File: src/rtl/halt_dump_tx.sv
// halt_dump_tx: result-readback transmitter. When the CPU halts, it reads data
// memory and the register file and sends their contents as one UART 8N1 frame:
//   0xA5, MEM_WORDS words, REG_COUNT words (each high byte first) [, checksum]
// Optional feature macro: DUMP_CHECKSUM_EN appends the XOR of every data byte
// (header excluded).
// Ports:
//   CLK       system clock
//   rst       asynchronous active-low reset
//   do_halt   CPU halt flag; a 1->0 transition arms a dump, a 0->1 clears done
//   mem_addr  data-memory read address (registered-read memory, 1 CLK latency)
//   mem_rdata data-memory read data
//   reg_addr  register-file read index
//   reg_rdata register read data (combinational from reg_addr)
//   tx        UART serial out, LSB first, idle high
//   busy      high from trigger until the last stop bit completes
//   done      high after a complete frame until re-arm or reset
`timescale 1ns/1ps
module halt_dump_tx #(
  parameter int unsigned CLKS_PER_BIT = 434,
  parameter int unsigned MEM_WORDS    = 10,
  parameter int unsigned REG_COUNT    = 16,
  parameter int unsigned MEM_AW       = 8
) (
  input  logic              CLK,
  input  logic              rst,
  input  logic              do_halt,
  output logic [MEM_AW-1:0] mem_addr,
  input  logic [15:0]       mem_rdata,
  output logic [3:0]        reg_addr,
  input  logic [15:0]       reg_rdata,
  output logic              tx,
  output logic              busy,
  output logic              done
);

  localparam int unsigned BAUD_W    = (CLKS_PER_BIT > 1) ? $clog2(CLKS_PER_BIT) : 1;
  localparam int unsigned BAUD_LAST = CLKS_PER_BIT - 1;
  localparam int unsigned MEM_LAST  = (MEM_WORDS > 0) ? MEM_WORDS - 1 : 0;
  localparam int unsigned REG_LAST  = (REG_COUNT > 0) ? REG_COUNT - 1 : 0;
  localparam logic [7:0]  HEADER_BYTE = 8'hA5;

  typedef enum logic [3:0] {
    S_IDLE,
    S_HEADER,
    S_MEM_RD,
    S_MEM_HI,
    S_MEM_LO,
    S_REG_HI,
    S_REG_LO,
`ifdef DUMP_CHECKSUM_EN
    S_CSUM,
`endif
    S_FIN
  } state_t;

  state_t              state;
  logic                do_halt_q;
  logic                rd_pend;
  logic [15:0]         word;
  logic                eng_active;
  logic [BAUD_W-1:0]   baud_cnt;
  logic [3:0]          bit_idx;
  logic [8:0]          shreg;
`ifdef DUMP_CHECKSUM_EN
  logic [7:0]          csum;
`endif

  logic       halt_fall_c;
  logic       halt_rise_c;
  logic       can_load_c;
  logic       load_c;
  logic [7:0] ld_byte_c;

  assign halt_fall_c = do_halt_q & ~do_halt;
  assign halt_rise_c = ~do_halt_q & do_halt;

  // Engine accepts a new byte when idle or in the last cycle of a stop bit,
  // so consecutive bytes run with no idle gap.
  always_comb begin
    can_load_c = !eng_active ||
                 ((baud_cnt == BAUD_W'(BAUD_LAST)) && (bit_idx == 4'd9));
    load_c     = 1'b0;
    ld_byte_c  = 8'h00;
    case (state)
      S_HEADER: begin load_c = can_load_c; ld_byte_c = HEADER_BYTE;      end
      S_MEM_HI: begin load_c = can_load_c; ld_byte_c = word[15:8];       end
      S_MEM_LO: begin load_c = can_load_c; ld_byte_c = word[7:0];        end
      S_REG_HI: begin load_c = can_load_c; ld_byte_c = reg_rdata[15:8];  end
      S_REG_LO: begin load_c = can_load_c; ld_byte_c = word[7:0];        end
`ifdef DUMP_CHECKSUM_EN
      S_CSUM:   begin load_c = can_load_c; ld_byte_c = csum;             end
`endif
      default: ;
    endcase
  end

  // Byte engine: bit 0 = start, 1..8 = data LSB first, 9 = stop.
  always_ff @(posedge CLK or negedge rst) begin
    if (!rst) begin
      eng_active <= 1'b0;
      baud_cnt   <= '0;
      bit_idx    <= 4'd0;
      shreg      <= 9'h1FF;
      tx         <= 1'b1;
    end else if (load_c) begin
      eng_active <= 1'b1;
      baud_cnt   <= '0;
      bit_idx    <= 4'd0;
      shreg      <= {1'b1, ld_byte_c};
      tx         <= 1'b0;
    end else if (eng_active) begin
      if (baud_cnt == BAUD_W'(BAUD_LAST)) begin
        baud_cnt <= '0;
        if (bit_idx == 4'd9) begin
          eng_active <= 1'b0;
        end else begin
          tx      <= shreg[0];
          shreg   <= {1'b1, shreg[8:1]};
          bit_idx <= bit_idx + 4'd1;
        end
      end else begin
        baud_cnt <= baud_cnt + BAUD_W'(1);
      end
    end
  end

  // Frame sequencer; reads for the next word overlap the byte in flight.
  always_ff @(posedge CLK or negedge rst) begin
    if (!rst) begin
      state     <= S_IDLE;
      do_halt_q <= 1'b0;
      busy      <= 1'b0;
      done      <= 1'b0;
      mem_addr  <= '0;
      reg_addr  <= 4'd0;
      word      <= 16'h0000;
      rd_pend   <= 1'b0;
`ifdef DUMP_CHECKSUM_EN
      csum      <= 8'h00;
`endif
    end else begin
      do_halt_q <= do_halt;
      if (halt_rise_c) done <= 1'b0;
      case (state)
        S_IDLE: begin
          if (halt_fall_c && !done) begin
            busy  <= 1'b1;
            state <= S_HEADER;
`ifdef DUMP_CHECKSUM_EN
            csum  <= 8'h00;
`endif
          end
        end
        S_HEADER: begin
          if (load_c) begin
            rd_pend <= 1'b0;
            state   <= (MEM_WORDS == 0) ? S_REG_HI : S_MEM_RD;
          end
        end
        // First cycle lets the registered memory see mem_addr; second latches.
        S_MEM_RD: begin
          if (!rd_pend) begin
            rd_pend <= 1'b1;
          end else begin
            word  <= mem_rdata;
            state <= S_MEM_HI;
          end
        end
        S_MEM_HI: begin
          if (load_c) begin
`ifdef DUMP_CHECKSUM_EN
            csum  <= csum ^ ld_byte_c;
`endif
            state <= S_MEM_LO;
          end
        end
        S_MEM_LO: begin
          if (load_c) begin
`ifdef DUMP_CHECKSUM_EN
            csum <= csum ^ ld_byte_c;
`endif
            if (mem_addr == MEM_AW'(MEM_LAST)) begin
              state <= S_REG_HI;
            end else begin
              mem_addr <= mem_addr + MEM_AW'(1);
              rd_pend  <= 1'b0;
              state    <= S_MEM_RD;
            end
          end
        end
        S_REG_HI: begin
          if (load_c) begin
            word  <= reg_rdata;
`ifdef DUMP_CHECKSUM_EN
            csum  <= csum ^ ld_byte_c;
`endif
            state <= S_REG_LO;
          end
        end
        S_REG_LO: begin
          if (load_c) begin
`ifdef DUMP_CHECKSUM_EN
            csum <= csum ^ ld_byte_c;
`endif
            if (reg_addr == 4'(REG_LAST)) begin
`ifdef DUMP_CHECKSUM_EN
              state <= S_CSUM;
`else
              state <= S_FIN;
`endif
            end else begin
              reg_addr <= reg_addr + 4'd1;
              state    <= S_REG_HI;
            end
          end
        end
`ifdef DUMP_CHECKSUM_EN
        S_CSUM: begin
          if (load_c) state <= S_FIN;
        end
`endif
        // Frame ends exactly when the last stop bit completes.
        S_FIN: begin
          if (can_load_c) begin
            busy     <= 1'b0;
            done     <= 1'b1;
            mem_addr <= '0;
            reg_addr <= 4'd0;
            state    <= S_IDLE;
          end
        end
        default: state <= S_IDLE;
      endcase
    end
  end

endmodule
File: config.mk
export PLATFORM = asap7
export DESIGN_NAME = halt_dump_tx
export DESIGN_NICKNAME = d
export VERILOG_FILES = /design/src/rtl/halt_dump_tx.sv
export SDC_FILE = /design/constraint.sdc
export NUM_CORES = 1
export LEC_CHECK = 0
export BUFFER_PORTS_ARGS = -buffer_cell BUFx3_ASAP7_75t_R
export CORE_MARGIN = 1
export CORE_UTILIZATION = 50
export CORNER = BC
export DETAILED_ROUTE_END_ITERATION = 6
export GPL_ROUTABILITY_DRIVEN = 0
export PLACE_DENSITY_LB_ADDON = 0.1
export SYNTH_ARGS = -nofsm -noshare
export SYNTH_HDL_FRONTEND = slang
export SYNTH_SLANG_ARGS = --single-unit
File: constraint.sdc
# times in ps, capacitances in fF
create_clock -name CLK -period 540 [get_ports CLK]
set_clock_uncertainty 20 [all_clocks]
set_input_delay 54 -clock CLK [delete_from_list [all_inputs] [get_ports CLK]]
set_output_delay 54 -clock CLK [all_outputs]
set_load 5 [all_outputs]
### Word-level counts from Yosys, hierarchy flattened

Index checks and enable logic that the tools add are counted.

* add/sub/neg operators: 4
* equality and inequality tests: 22
* multiplexer cells: 52
* bitwise logic cells: 4
* reductions and logical operators: 22

Operators by type and width (number)
* two-way mux 9 bit: 7
* two-way mux 4 bit: 14
* two-way mux 16 bit: 2
* case mux 16 bit (2 select lines): 1
* case mux 4 bit (8 select lines): 1
* case mux 8 bit (4 select lines): 1
* two-way mux 8 bit: 3
* != test 2 bit (second input constant): 11
* two-way mux 1 bit: 17
* == test 4 x 3 -> 1 bit (second input constant): 4
* case mux 8 bit (2 select lines): 1
* AND reduction 4 bit: 3
* nonzero test 2 bit: 6
* adder 9 x 1 -> 9 bit (second input constant): 1
* == test 9 bit (second input constant): 1
* AND reduction 3 bit: 3
* adder 4 x 1 -> 4 bit (second input constant): 2
* adder 8 x 1 -> 8 bit (second input constant): 1
* == test 4 x 2 -> 1 bit (second input constant): 2
* == test 4 bit (second input constant): 2
* == test 8 x 4 -> 1 bit (second input constant): 1
* case mux 4 bit (2 select lines): 1
* AND reduction 8 bit: 1
* OR reduction 5 bit: 1
* other kinds (13): 17

* register bits after elaboration: 60
* input bits: 35
* output and inout bits: 15

### Logic depth before layout (Yosys ltp)

Gate-level depths: netlist of run 1.

* depth after elaboration: 6
* depth in mapped cells: 10
* depth with buffers taken out: 6

### Least setup slack after synthesis of run 1

OpenSTA, ideal clock, no wires.

* kind: reg2reg
* start point: reg baud_cnt[1]
* end point: reg mem_addr[1]
* library setup time: 14.8 ps
* arrival: 205.3 ps
* path slack: 299.8 ps
* stages on the path, launching flop included: 8
* cell sequence: DFFASRHQNx1 -> AND3x1 -> AND5x1 -> AO221x2 -> AND3x1 -> BUFx3 -> AO21x1 -> AND3x2

* cells in the longest elaborated chain, start to end: 6

Ends and longest elaborated chain
* start, declared: RTL line 61 `logic [BAUD_W-1:0] baud_cnt;`
* start signal, assigned: RTL line 122 `baud_cnt <= baud_cnt + BAUD_W'(1);`
* == test 9 bit (*): RTL line 81 `((baud_cnt == BAUD_W'(BAUD_LAST)) && (bit_idx == 4'd9));`
* logical AND 1 bit (*): RTL line 81
* logical OR 1 bit (*): RTL line 80 `can_load_c = !eng_active ||`
* two-way mux 1 bit: RTL line 84 `case (state)`
* != test 2 bit (no source line)
* AND reduction 4 bit (no source line) (*)
* end signal, assigned: RTL line 185 `mem_addr <= mem_addr + MEM_AW'(1);`
* end, declared: RTL line 27 `output logic [MEM_AW-1:0] mem_addr,`

Every way passes the cells marked *; elsewhere a longest branch is shown, timed or not.
A chain may end at the register's enable or synchronous reset.

### Worst setup path in the final report of run 1

* start point: reg state[0]
* end point: reg word[12]

* cells in the longest elaborated chain, start to end: 5

Ends and longest elaborated chain
* start, declared: RTL line 56 `state_t state;`
* start signal, assigned: RTL line 157 `state <= (MEM_WORDS == 0) ? S_REG_HI : S_MEM_RD;`
* == test 4 x 3 -> 1 bit, or another cell as far along: RTL line 84
* OR reduction 5 bit (no source line)
* two-way mux 1 bit: RTL line 84
* != test 2 bit (no source line)
* AND reduction 3 bit (no source line)
* end signal, assigned: RTL line 165 `word <= mem_rdata;`
* end signal, assigned: RTL line 193 `word <= reg_rdata;`
* end, declared: RTL line 59 `logic [15:0] word;`

Parallel ways exist; a longest one is shown, timed or not.

==> impl_metrics.ini, run 1 <==
[status]
status = completed

[synth]
async_flop_share_pct = 100.0
synth_flop_cell = DFFASRHQNx1
ys_seq_area_share_pct = 42.72
ys_types = 38
syn_area_per_cell_sq_um = 0.1376
synth_top_area_share_pct = 42.72
yosys.cell_count.top_type = DFFASRHQNx1
yosysWarnings = 1
synthTopCellsByArea = DFFASRHQNx1, AO21x1, AND2x2, NOR2x1, OAI21x1
synthCells = 374
ys_ff_latch = 58
synth_common_cells = DFFASRHQNx1, AO21x1, INVx1, AND2x2, NOR2x1
yosys.area.top_type = DFFASRHQNx1
netlist_area_sq_um = 51.47

[sta]
fmax_mhz = 2879
fin_ws_ps = 192.7
hold_viol = 0
worstMarginPinSlew_ps = 203.7
finalSetupTns_ps = 0
finalSetupViolCount = 0
grt_setup_unrepaired = false
hold-worst-slack_ps = 7.813
relSlewSlack_pct = 36.34
slew_violations = 0
min_period_ps = 347.3
fin_crit_sh_pct = 64.32

[floorplan]
die_area_sq_um = 147.5
initial_core_util_pct = 51.02
die_h_um = 12.15
core-area_sq_um = 100.9
rows = 37
dieWidth_um = 12.15
io_pins = 50

[drt]
via_per_inst = 6.508
drt_iter0_drc = 67
wirelength_um = 908
wl_m2_um = 369
dr.pass1.iters = 4
ant_nets = 0
wl_per_cell_um = 1.636
dr_wl_m3_um = 428
vias = 3612
wl_m4_um = 70
drc = 0

[final_layout]
areaGrowthSynthToFinish_pct = 17.14
n_antenna_cell = 0
filler_cell_count = 563
drive_gt1_share_pct = 30.15
final_nets = 512
fin_area_sq_um = 60.29

[placed_design]
dpl.hpwl_um = 656.7
place_area_sq_um = 58.36
portBuffers = 49
dp_slack_ps = 202.9

[cts]
cts_buffer_depth = 2
cts_tree = built
cts_setup_buffers = 0
clkTransAtPathRegs_ps = 22
clk_latency_ps = 45
numCtsBuffers = 9
cts-htree-levels = 3
root_buffer = BUFx2
clock_sinks = 58

[pwr]
power.leakage_nw = 30.62
power_density_nw_per_um2 = 11840
ir_drop_v = 0.003743

[grt]
grt_max_degree = 59
grt_pass1_wl_mm = 1.528
grt_pass1_vias = 3457
track_usage_pct = 7.804
globalRoute.totalOverflow = 0

[critical_path]
path_max_fanout = 32
criticalPathCategory = reg -> reg
reg2reg_slack_ps = 193
crit_required_ps = 561
worstPathArrival_ps = 368
end_kind = flop
start_kind = flop

[hold_path]
hold_path.class = in -> async

[run]
cap_violations = 0
## where the power goes
part | total, W | internal (W) | switching, W
sequential | 0.000254 | 0.000200 | 0.0000539
combinational | 0.000324 | 0.000154 | 0.000169
clock | 0.000136 | 0.0000781 | 0.0000578
## per-stage QoR
step                      total power [W]  utilization, %  cells
after CTS                       0.0007139           59.76    555
final                           0.0007137           59.76    555
after global routing            0.0007393           59.76    555
after global placement          0.0005759           57.86    538
after floorplan                 0.0005580               -    431
after detailed placement        0.0005800           57.86    538
## final timing paths
| kind | from | cells after the start | end |
|---|---|---|---|
| worst min register to register | tx | 1 | tx |
| max in group asynchronous | rst | 1 | shreg[0] |
| worst min-delay path | rst | 1 | word[5] |
| worst max-delay path | state[0] | 6 | word[12] |
| min in group CLK | do_halt | 3 | do_halt_q |
| worst max register to register | state[0] | 6 | word[12] |
## logic make-up (layout without fill, tap and decap cells)
logic type | after synthesis | after routing | share of synthesized area, %
and+or+nand+nor | 132 | 132 | 23.91
AOI/OAI and AO/OA | 119 | 119 | 24.36
xor gates and xnor gates | 3 | 3 | 0.9632
other | 1 | 58 | 0.08499
DFF | 58 | 58 | 42.72
buffers and inverters | 61 | 111 | 7.960
## cells in the final DEF (no fill, tap or decap), types with 3 or more instances in the layout
cell	instances
DFFASRHQNx1	58
TIEHIx1	58
BUFx3	51
AO21x1	47
INVx1	43
AND2x2	28
NOR2x1	26
NAND2x1	22
OAI21x1	17
OR3x1	17
AO21x2	16
AND3x1	13
BUFx2	12
OA211x2	11
OA21x2	8
AOI21x1	7
OAI22x1	6
AND4x1	5
OR4x1	5
AOI22x1	4
OR5x1	3
OR2x2	3
BUFx12	3
## worst max-delay path: stages (launching register included)
cell	delay, ps
DFFASRHQNx1	42
BUFx3	32
INVx1	28
AND3x1	54
AO32x1	112
NOR2x1	20
AO21x2	22
## timing repair
action                                  CTS  global route
endpoints found under the setup margin    0             0
hold endpoints to repair                  1             0
hold buffers                              2             0
resized for setup                         0             0
## per-layer routing
| layer | vias up | global-route usage [%] | part of all wire [%] |
|---|---|---|---|
| M6 | 0 | 0 | 0 |
| M7 | - | 0 | 0 |
| M5 | 0 | 3.113 | 4.3 |
| M3 | 160 | 14.76 | 47 |
| M2 | 1982 | 18.35 | 41 |
| M1 | 1427 | - | - |
| M4 | 43 | 2.338 | 7.7 |
## flip-flops by register name, indices dropped and copies added, names as in the netlist, 3 cells and up
| signal | count |
|---|---|
| word | 16 |
| baud_cnt | 9 |
| mem_addr | 8 |
| shreg | 8 |
| bit_idx | 4 |
| reg_addr | 4 |
| state | 3 |
## final cells by class
type / instances / area, sq um / share of cell area (%)
multi-input cells: 254 / 25.34 / 42.03
flip-flops and latches: 58 / 21.99 / 36.47
repair buffers: 53 / 4.607 / 7.642
tie cells: 58 / 2.537 / 4.208
well taps: 74 / 2.158 / 3.579
inverters: 43 / 1.881 / 3.120
clock buffers: 15 / 1.779 / 2.950
Note: power is estimated with default switching activity, not from simulation.
==> run 2, diff against run 1 <==
==> constraint.sdc (replaced) <==
# times in ps, capacitances in fF
create_clock -name CLK -period 355 [get_ports CLK]
set_clock_uncertainty 20 [all_clocks]
set_input_delay 35.5 -clock CLK [delete_from_list [all_inputs] [get_ports CLK]]
set_output_delay 35.5 -clock CLK [all_outputs]
set_load 5 [all_outputs]
==> run 2 against run 1 <==
Core utilization rose by 1.6 points. Setup slack worse by 120 ps. Via count up 4.8%. Non-clock buffer count is 25 higher. Largest power group unchanged. Highest routed layer unchanged.
==> impl_metrics.ini, run 2 (same netlist as run 1, synthesis figures left out) <==
[final_layout]
final_cell_mix = DFFASRHQNx1, TIEHIx1, BUFx3
reg_top3 = word: 16 flops, baud_cnt: 9 flops
regMostFlops = word
n_antenna_cell = 0
largest_reg_flops = 16
areaGrowthSynthToFinish_pct = 20.37
utilization_pct = 61.41
filler_cell_count = 580
drive_gt1_share_pct = 33.73
final_nets = 537

[cts]
cts-htree-levels = 3
cts_tree = built
root_buffer = BUFx2
clk_latency_ps = 44
cts_buffer_depth = 2
clock_sinks = 58
clkTransAtPathRegs_ps = 22
numCtsBuffers = 9

[floorplan]
initial_core_util_pct = 51.02
rows = 37
dieWidth_um = 12.15
die_h_um = 12.15
die_area_sq_um = 147.5
core-area_sq_um = 100.9
io_pins = 50

[status]
status = completed

[pwr]
ir_drop_v = 0.005019
power_density_nw_per_um2 = 17270
power.leakage_nw = 31.55

[sta]
finalSetupTns_ps = 0
grt_setup_unrepaired = false
fin_crit_sh_pct = 79.22
worstMarginPinSlew_ps = 145.4
finalSetupViolCount = 0
min_period_ps = 281.2
relSlewSlack_pct = 54.55
hold_viol = 0
slew_violations = 0
fmax_mhz = 3556

[critical_path]
worstPathArrival_ps = 293
criticalPathCategory = reg -> reg
end_kind = flop
start_kind = flop
path_max_fanout = 10
crit_required_ps = 366

[hold_path]
hold_path.class = in -> async

[placed_design]
portBuffers = 49
dpl.hpwl_um = 673

[drt]
dr_wl_m3_um = 464
vias = 3784
highest_layer = M5
dr.pass1.iters = 4
wl_per_cell_um = 1.656
wl_m4_um = 74
ant_nets = 0
drc = 0
wirelength_um = 962
drt_iter0_drc = 61
wl_m2_um = 374
via_per_inst = 6.513

[grt]
globalRoute.totalOverflow = 0
grt_pass1_vias = 3598
track_usage_pct = 8.201
grt_max_degree = 59
grt_pass1_wl_mm = 1.603

[run]
cap_violations = 0
[run 2: final timing paths]
path                                from           to  slack, ps  depth (start not counted)
worst min-delay path                 rst   bit_idx[2]        0.5                          2
max in group asynchronous            rst     shreg[0]        254                          2
worst min register to register  shreg[0]           tx         18                          1
worst max-delay path            state[1]  mem_addr[1]         74                          7
worst max register to register  state[1]  mem_addr[1]         74                          7
min in group CLK                 do_halt    do_halt_q          5                          4
[run 2: routing by layer]
metal | vias up | GRT usage [%]
M1 | 1479 | -
M7 | - | 0
M6 | 0 | 0
M2 | 2095 | 18.95
M5 | 0 | 3.558
M3 | 163 | 15.69
M4 | 47 | 2.338
[run 2: timing repair]
action                                 CTS  global route
setup buffers                            0             0
hold buffers                            24             0
gates resized for setup                  0             0
endpoints found under the hold margin   52             0
[run 2: critical path: stages (launching register included)]
cell         delay (ps)
DFFASRHQNx1          62
BUFx3                28
INVx1                27
AND4x1               26
AOI21x1              21
AND3x1               41
AO21x1               20
AND3x2               20
[run 2: power breakdown]
| part | internal (W) | total [W] | switching, W | leakage [nW] |
|---|---|---|---|---|
| Clock | 0.0000923 | 0.000181 | 0.0000885 | 1.14 |
| Combinational | 0.000240 | 0.000503 | 0.000263 | 24.0 |
| Sequential | 0.000304 | 0.000386 | 0.0000819 | 6.41 |
[run 2: through the flow]
stage	cell area (sq um)	hold WS (ps)	instances	total power, W	setup WS (ps)
floorplan	53.96	-10.29	431	0.0008488	114.8
detailed placement	58.63	17.40	541	0.0008873	79.59
finish	61.95	0.4832	581	0.001070	73.77
global route	61.95	0.1075	581	0.001112	66.10
global placement	58.63	17.15	541	0.0008834	82.49
CTS	61.95	2.723	581	0.001072	76.43
[run 2: final cells by class]
class | count | area (sq um) | area share, %
clock buffers | 15 | 1.502 | 2.424
tie cells | 58 | 2.537 | 4.095
well taps | 74 | 2.158 | 3.483
multi-input cells | 254 | 25.34 | 40.90
flip-flops and latches | 58 | 21.99 | 35.49
clock inverters | 1 | 0.07290 | 0.1177
repair buffers | 78 | 6.474 | 10.45
inverters | 43 | 1.881 | 3.036
==> run 3, diff against run 2 <==
==> constraint.sdc (replaced) <==
# times in ps, capacitances in fF
create_clock -name CLK -period 260 [get_ports CLK]
set_clock_uncertainty 20 [all_clocks]
set_input_delay 26 -clock CLK [delete_from_list [all_inputs] [get_ports CLK]]
set_output_delay 26 -clock CLK [all_outputs]
set_load 5 [all_outputs]
==> run 3 against run 2 <==
Power rose by 47%. Critical endpoint is now mem_addr[6]. Critical path type unchanged. Clock power up 56%. Wire length grew 5.1%. Sequential share of layout area down 2.5 points. Register-to-register slack got worse by 63 ps. Cell area grew 7.5%. Final cell count rose by 9.3%. Fmax up 13%.
==> impl_metrics.ini, run 3 (same netlist as run 1, synthesis figures left out) <==
[sta]
finalSetupViolCount = 0
relSlewSlack_pct = 72.43
hold-worst-slack_ps = 2.512
fin_crit_sh_pct = 95.87
slew_violations = 0
worstMarginPinSlew_ps = 88.23
finalSetupTns_ps = 0
grt_setup_unrepaired = false
hold_viol = 0
min_period_ps = 249.3
fmax_mhz = 4012

[critical_path]
worstPathArrival_ps = 260
crit_required_ps = 270
path_max_fanout = 16
worst_path_dominant_cell_family = simple AND/OR/NAND/NOR gates
reg2reg_to = mem_addr[6]
criticalPathCategory = reg -> reg
crit_path_start = state[2]
reg2reg_from = state[2]
reg2reg_slack_ps = 11
path_cells = BUFx3 -> OR3x1 -> OA21x2 -> OR5x1 -> OAI21x1 -> AND3x1
reg2regPathDepth = 6
crit_slowest_cell = DFFASRHQNx1
end_kind = flop
slowest_delay_ps = 58
start_kind = flop
crit_buf_inv = 1

[drt]
drt_iter0_drc = 88
drc = 0
ant_nets = 0
via_per_inst = 6.324
vias = 4016
wl_per_cell_um = 1.592
dr.pass1.iters = 4
wirelength_mm = 1.011

[floorplan]
die_area_sq_um = 147.5
initial_core_util_pct = 51.02
die_h_um = 12.15
rows = 37
io_pins = 50
dieWidth_um = 12.15
core-area_sq_um = 100.9

[cts]
cts_hold_buf = 62
numCtsBuffers = 9
clkTransAtPathRegs_ps = 22
cts-htree-levels = 3
root_buffer = BUFx2
clk_latency_ps = 45
clock_sinks = 58
cts_buffer_depth = 2
cts_resized = 0
cts_setup_buffers = 0
cts_tree = built

[final_layout]
final_cell_mix = BUFx2, BUFx3, DFFASRHQNx1, TIEHIx1, AO21x1
final_common_cell = BUFx2
regMostFlops = word
final_nets = 592
reg_top3 = word: 16 flops, baud_cnt: 9 flops
areaGrowthSynthToFinish_pct = 29.38
n_antenna_cell = 0
largest_reg_flops = 16
drive_gt1_share_pct = 40.11

[placed_design]
portBuffers = 49
dpl.hpwl_um = 690.7

[hold_path]
hold_path.class = in -> reg
hold_depth = 5
hold_path_end = shreg[1]
min_from = reg_rdata[9]

[pwr]
power.leakage_nw = 35.56
power_density_nw_per_um2 = 23690
ir_drop_v = 0.008345

[grt]
gr-usage-m3_pct = 17.64
grt_pass1_wl_mm = 1.713
globalRoute.totalOverflow = 0
grt_busiest_layer = M2
track_usage_pct = 8.767
use_m4_pct = 2.392
use_m2_pct = 19.90
grt_max_degree = 34
grt_pass1_vias = 3849

[run]
cap_violations = 0

[status]
status = completed
==> run 3: cell count changes in the layout (fill, tap and decap cells not counted), sizes merged <==
cell	delta
BUF	+55
INV	-1
==> run 3: how the worst max path moves through the flow <==
| stage | slack (ps) | endpoint | depth (start not counted) |
|---|---|---|---|
| after floorplan | 20 | mem_addr[1] | 7 |
| after global placement | 19 | mem_addr[6] | 6 |
| after detailed placement | 16 | mem_addr[6] | 6 |
| after CTS | 12 | mem_addr[6] | 6 |
| after global routing | 5 | word[12] | 8 |
| final | 11 | mem_addr[6] | 6 |
==> run 3: power by group <==
part | switching, W | total [W] | internal, W
registers | 0.0000935 | 0.000509 | 0.000415
logic | 0.000395 | 0.000786 | 0.000391
clock network | 0.000120 | 0.000282 | 0.000162
total | 0.000609 | 0.00158 | 0.000969
==> run 3: layout make-up <==
class / count / area, sq um
clock buffers: 15 / 1.779
fillers: 562 / 34.29
inverters: 43 / 1.881
multi-input cells: 254 / 25.34
flip-flops and latches: 58 / 21.99
well taps: 74 / 2.158
tie cells: 58 / 2.537
repair buffers: 133 / 10.91
==> run 3: worst min-delay path: stages <==
cell	delay, ps
BUFx2	10
BUFx3	12
AOI22x1	8
OAI22x1	8
AO21x1	15
==> run 3: layer usage <==
| metal | share of wire (%) | vias to the layer above | routed length, um |
|---|---|---|---|
| M4 | 7.8 | 45 | 79 |
| M7 | 0 | - | 0 |
| M6 | 0 | 0 | 0 |
| M1 | - | 1587 | - |
| M5 | 4.0 | 0 | 40 |
| M2 | 38 | 2174 | 386 |
| M3 | 50 | 210 | 504 |
==> run 3: stage by stage <==
step                setup WS (ps)  utilization [%]  cell area [sq um]  power (W)  std cells
floorplan                   19.85                -              53.96   0.001159        431
global route                5.187            66.01              66.59   0.001636        635
global placement            18.68            59.76              60.29   0.001253        558
finish                      10.73            66.01              66.59   0.001577        635
CTS                         11.75            66.01              66.59   0.001576        635
detailed placement          15.93            59.76              60.29   0.001258        558
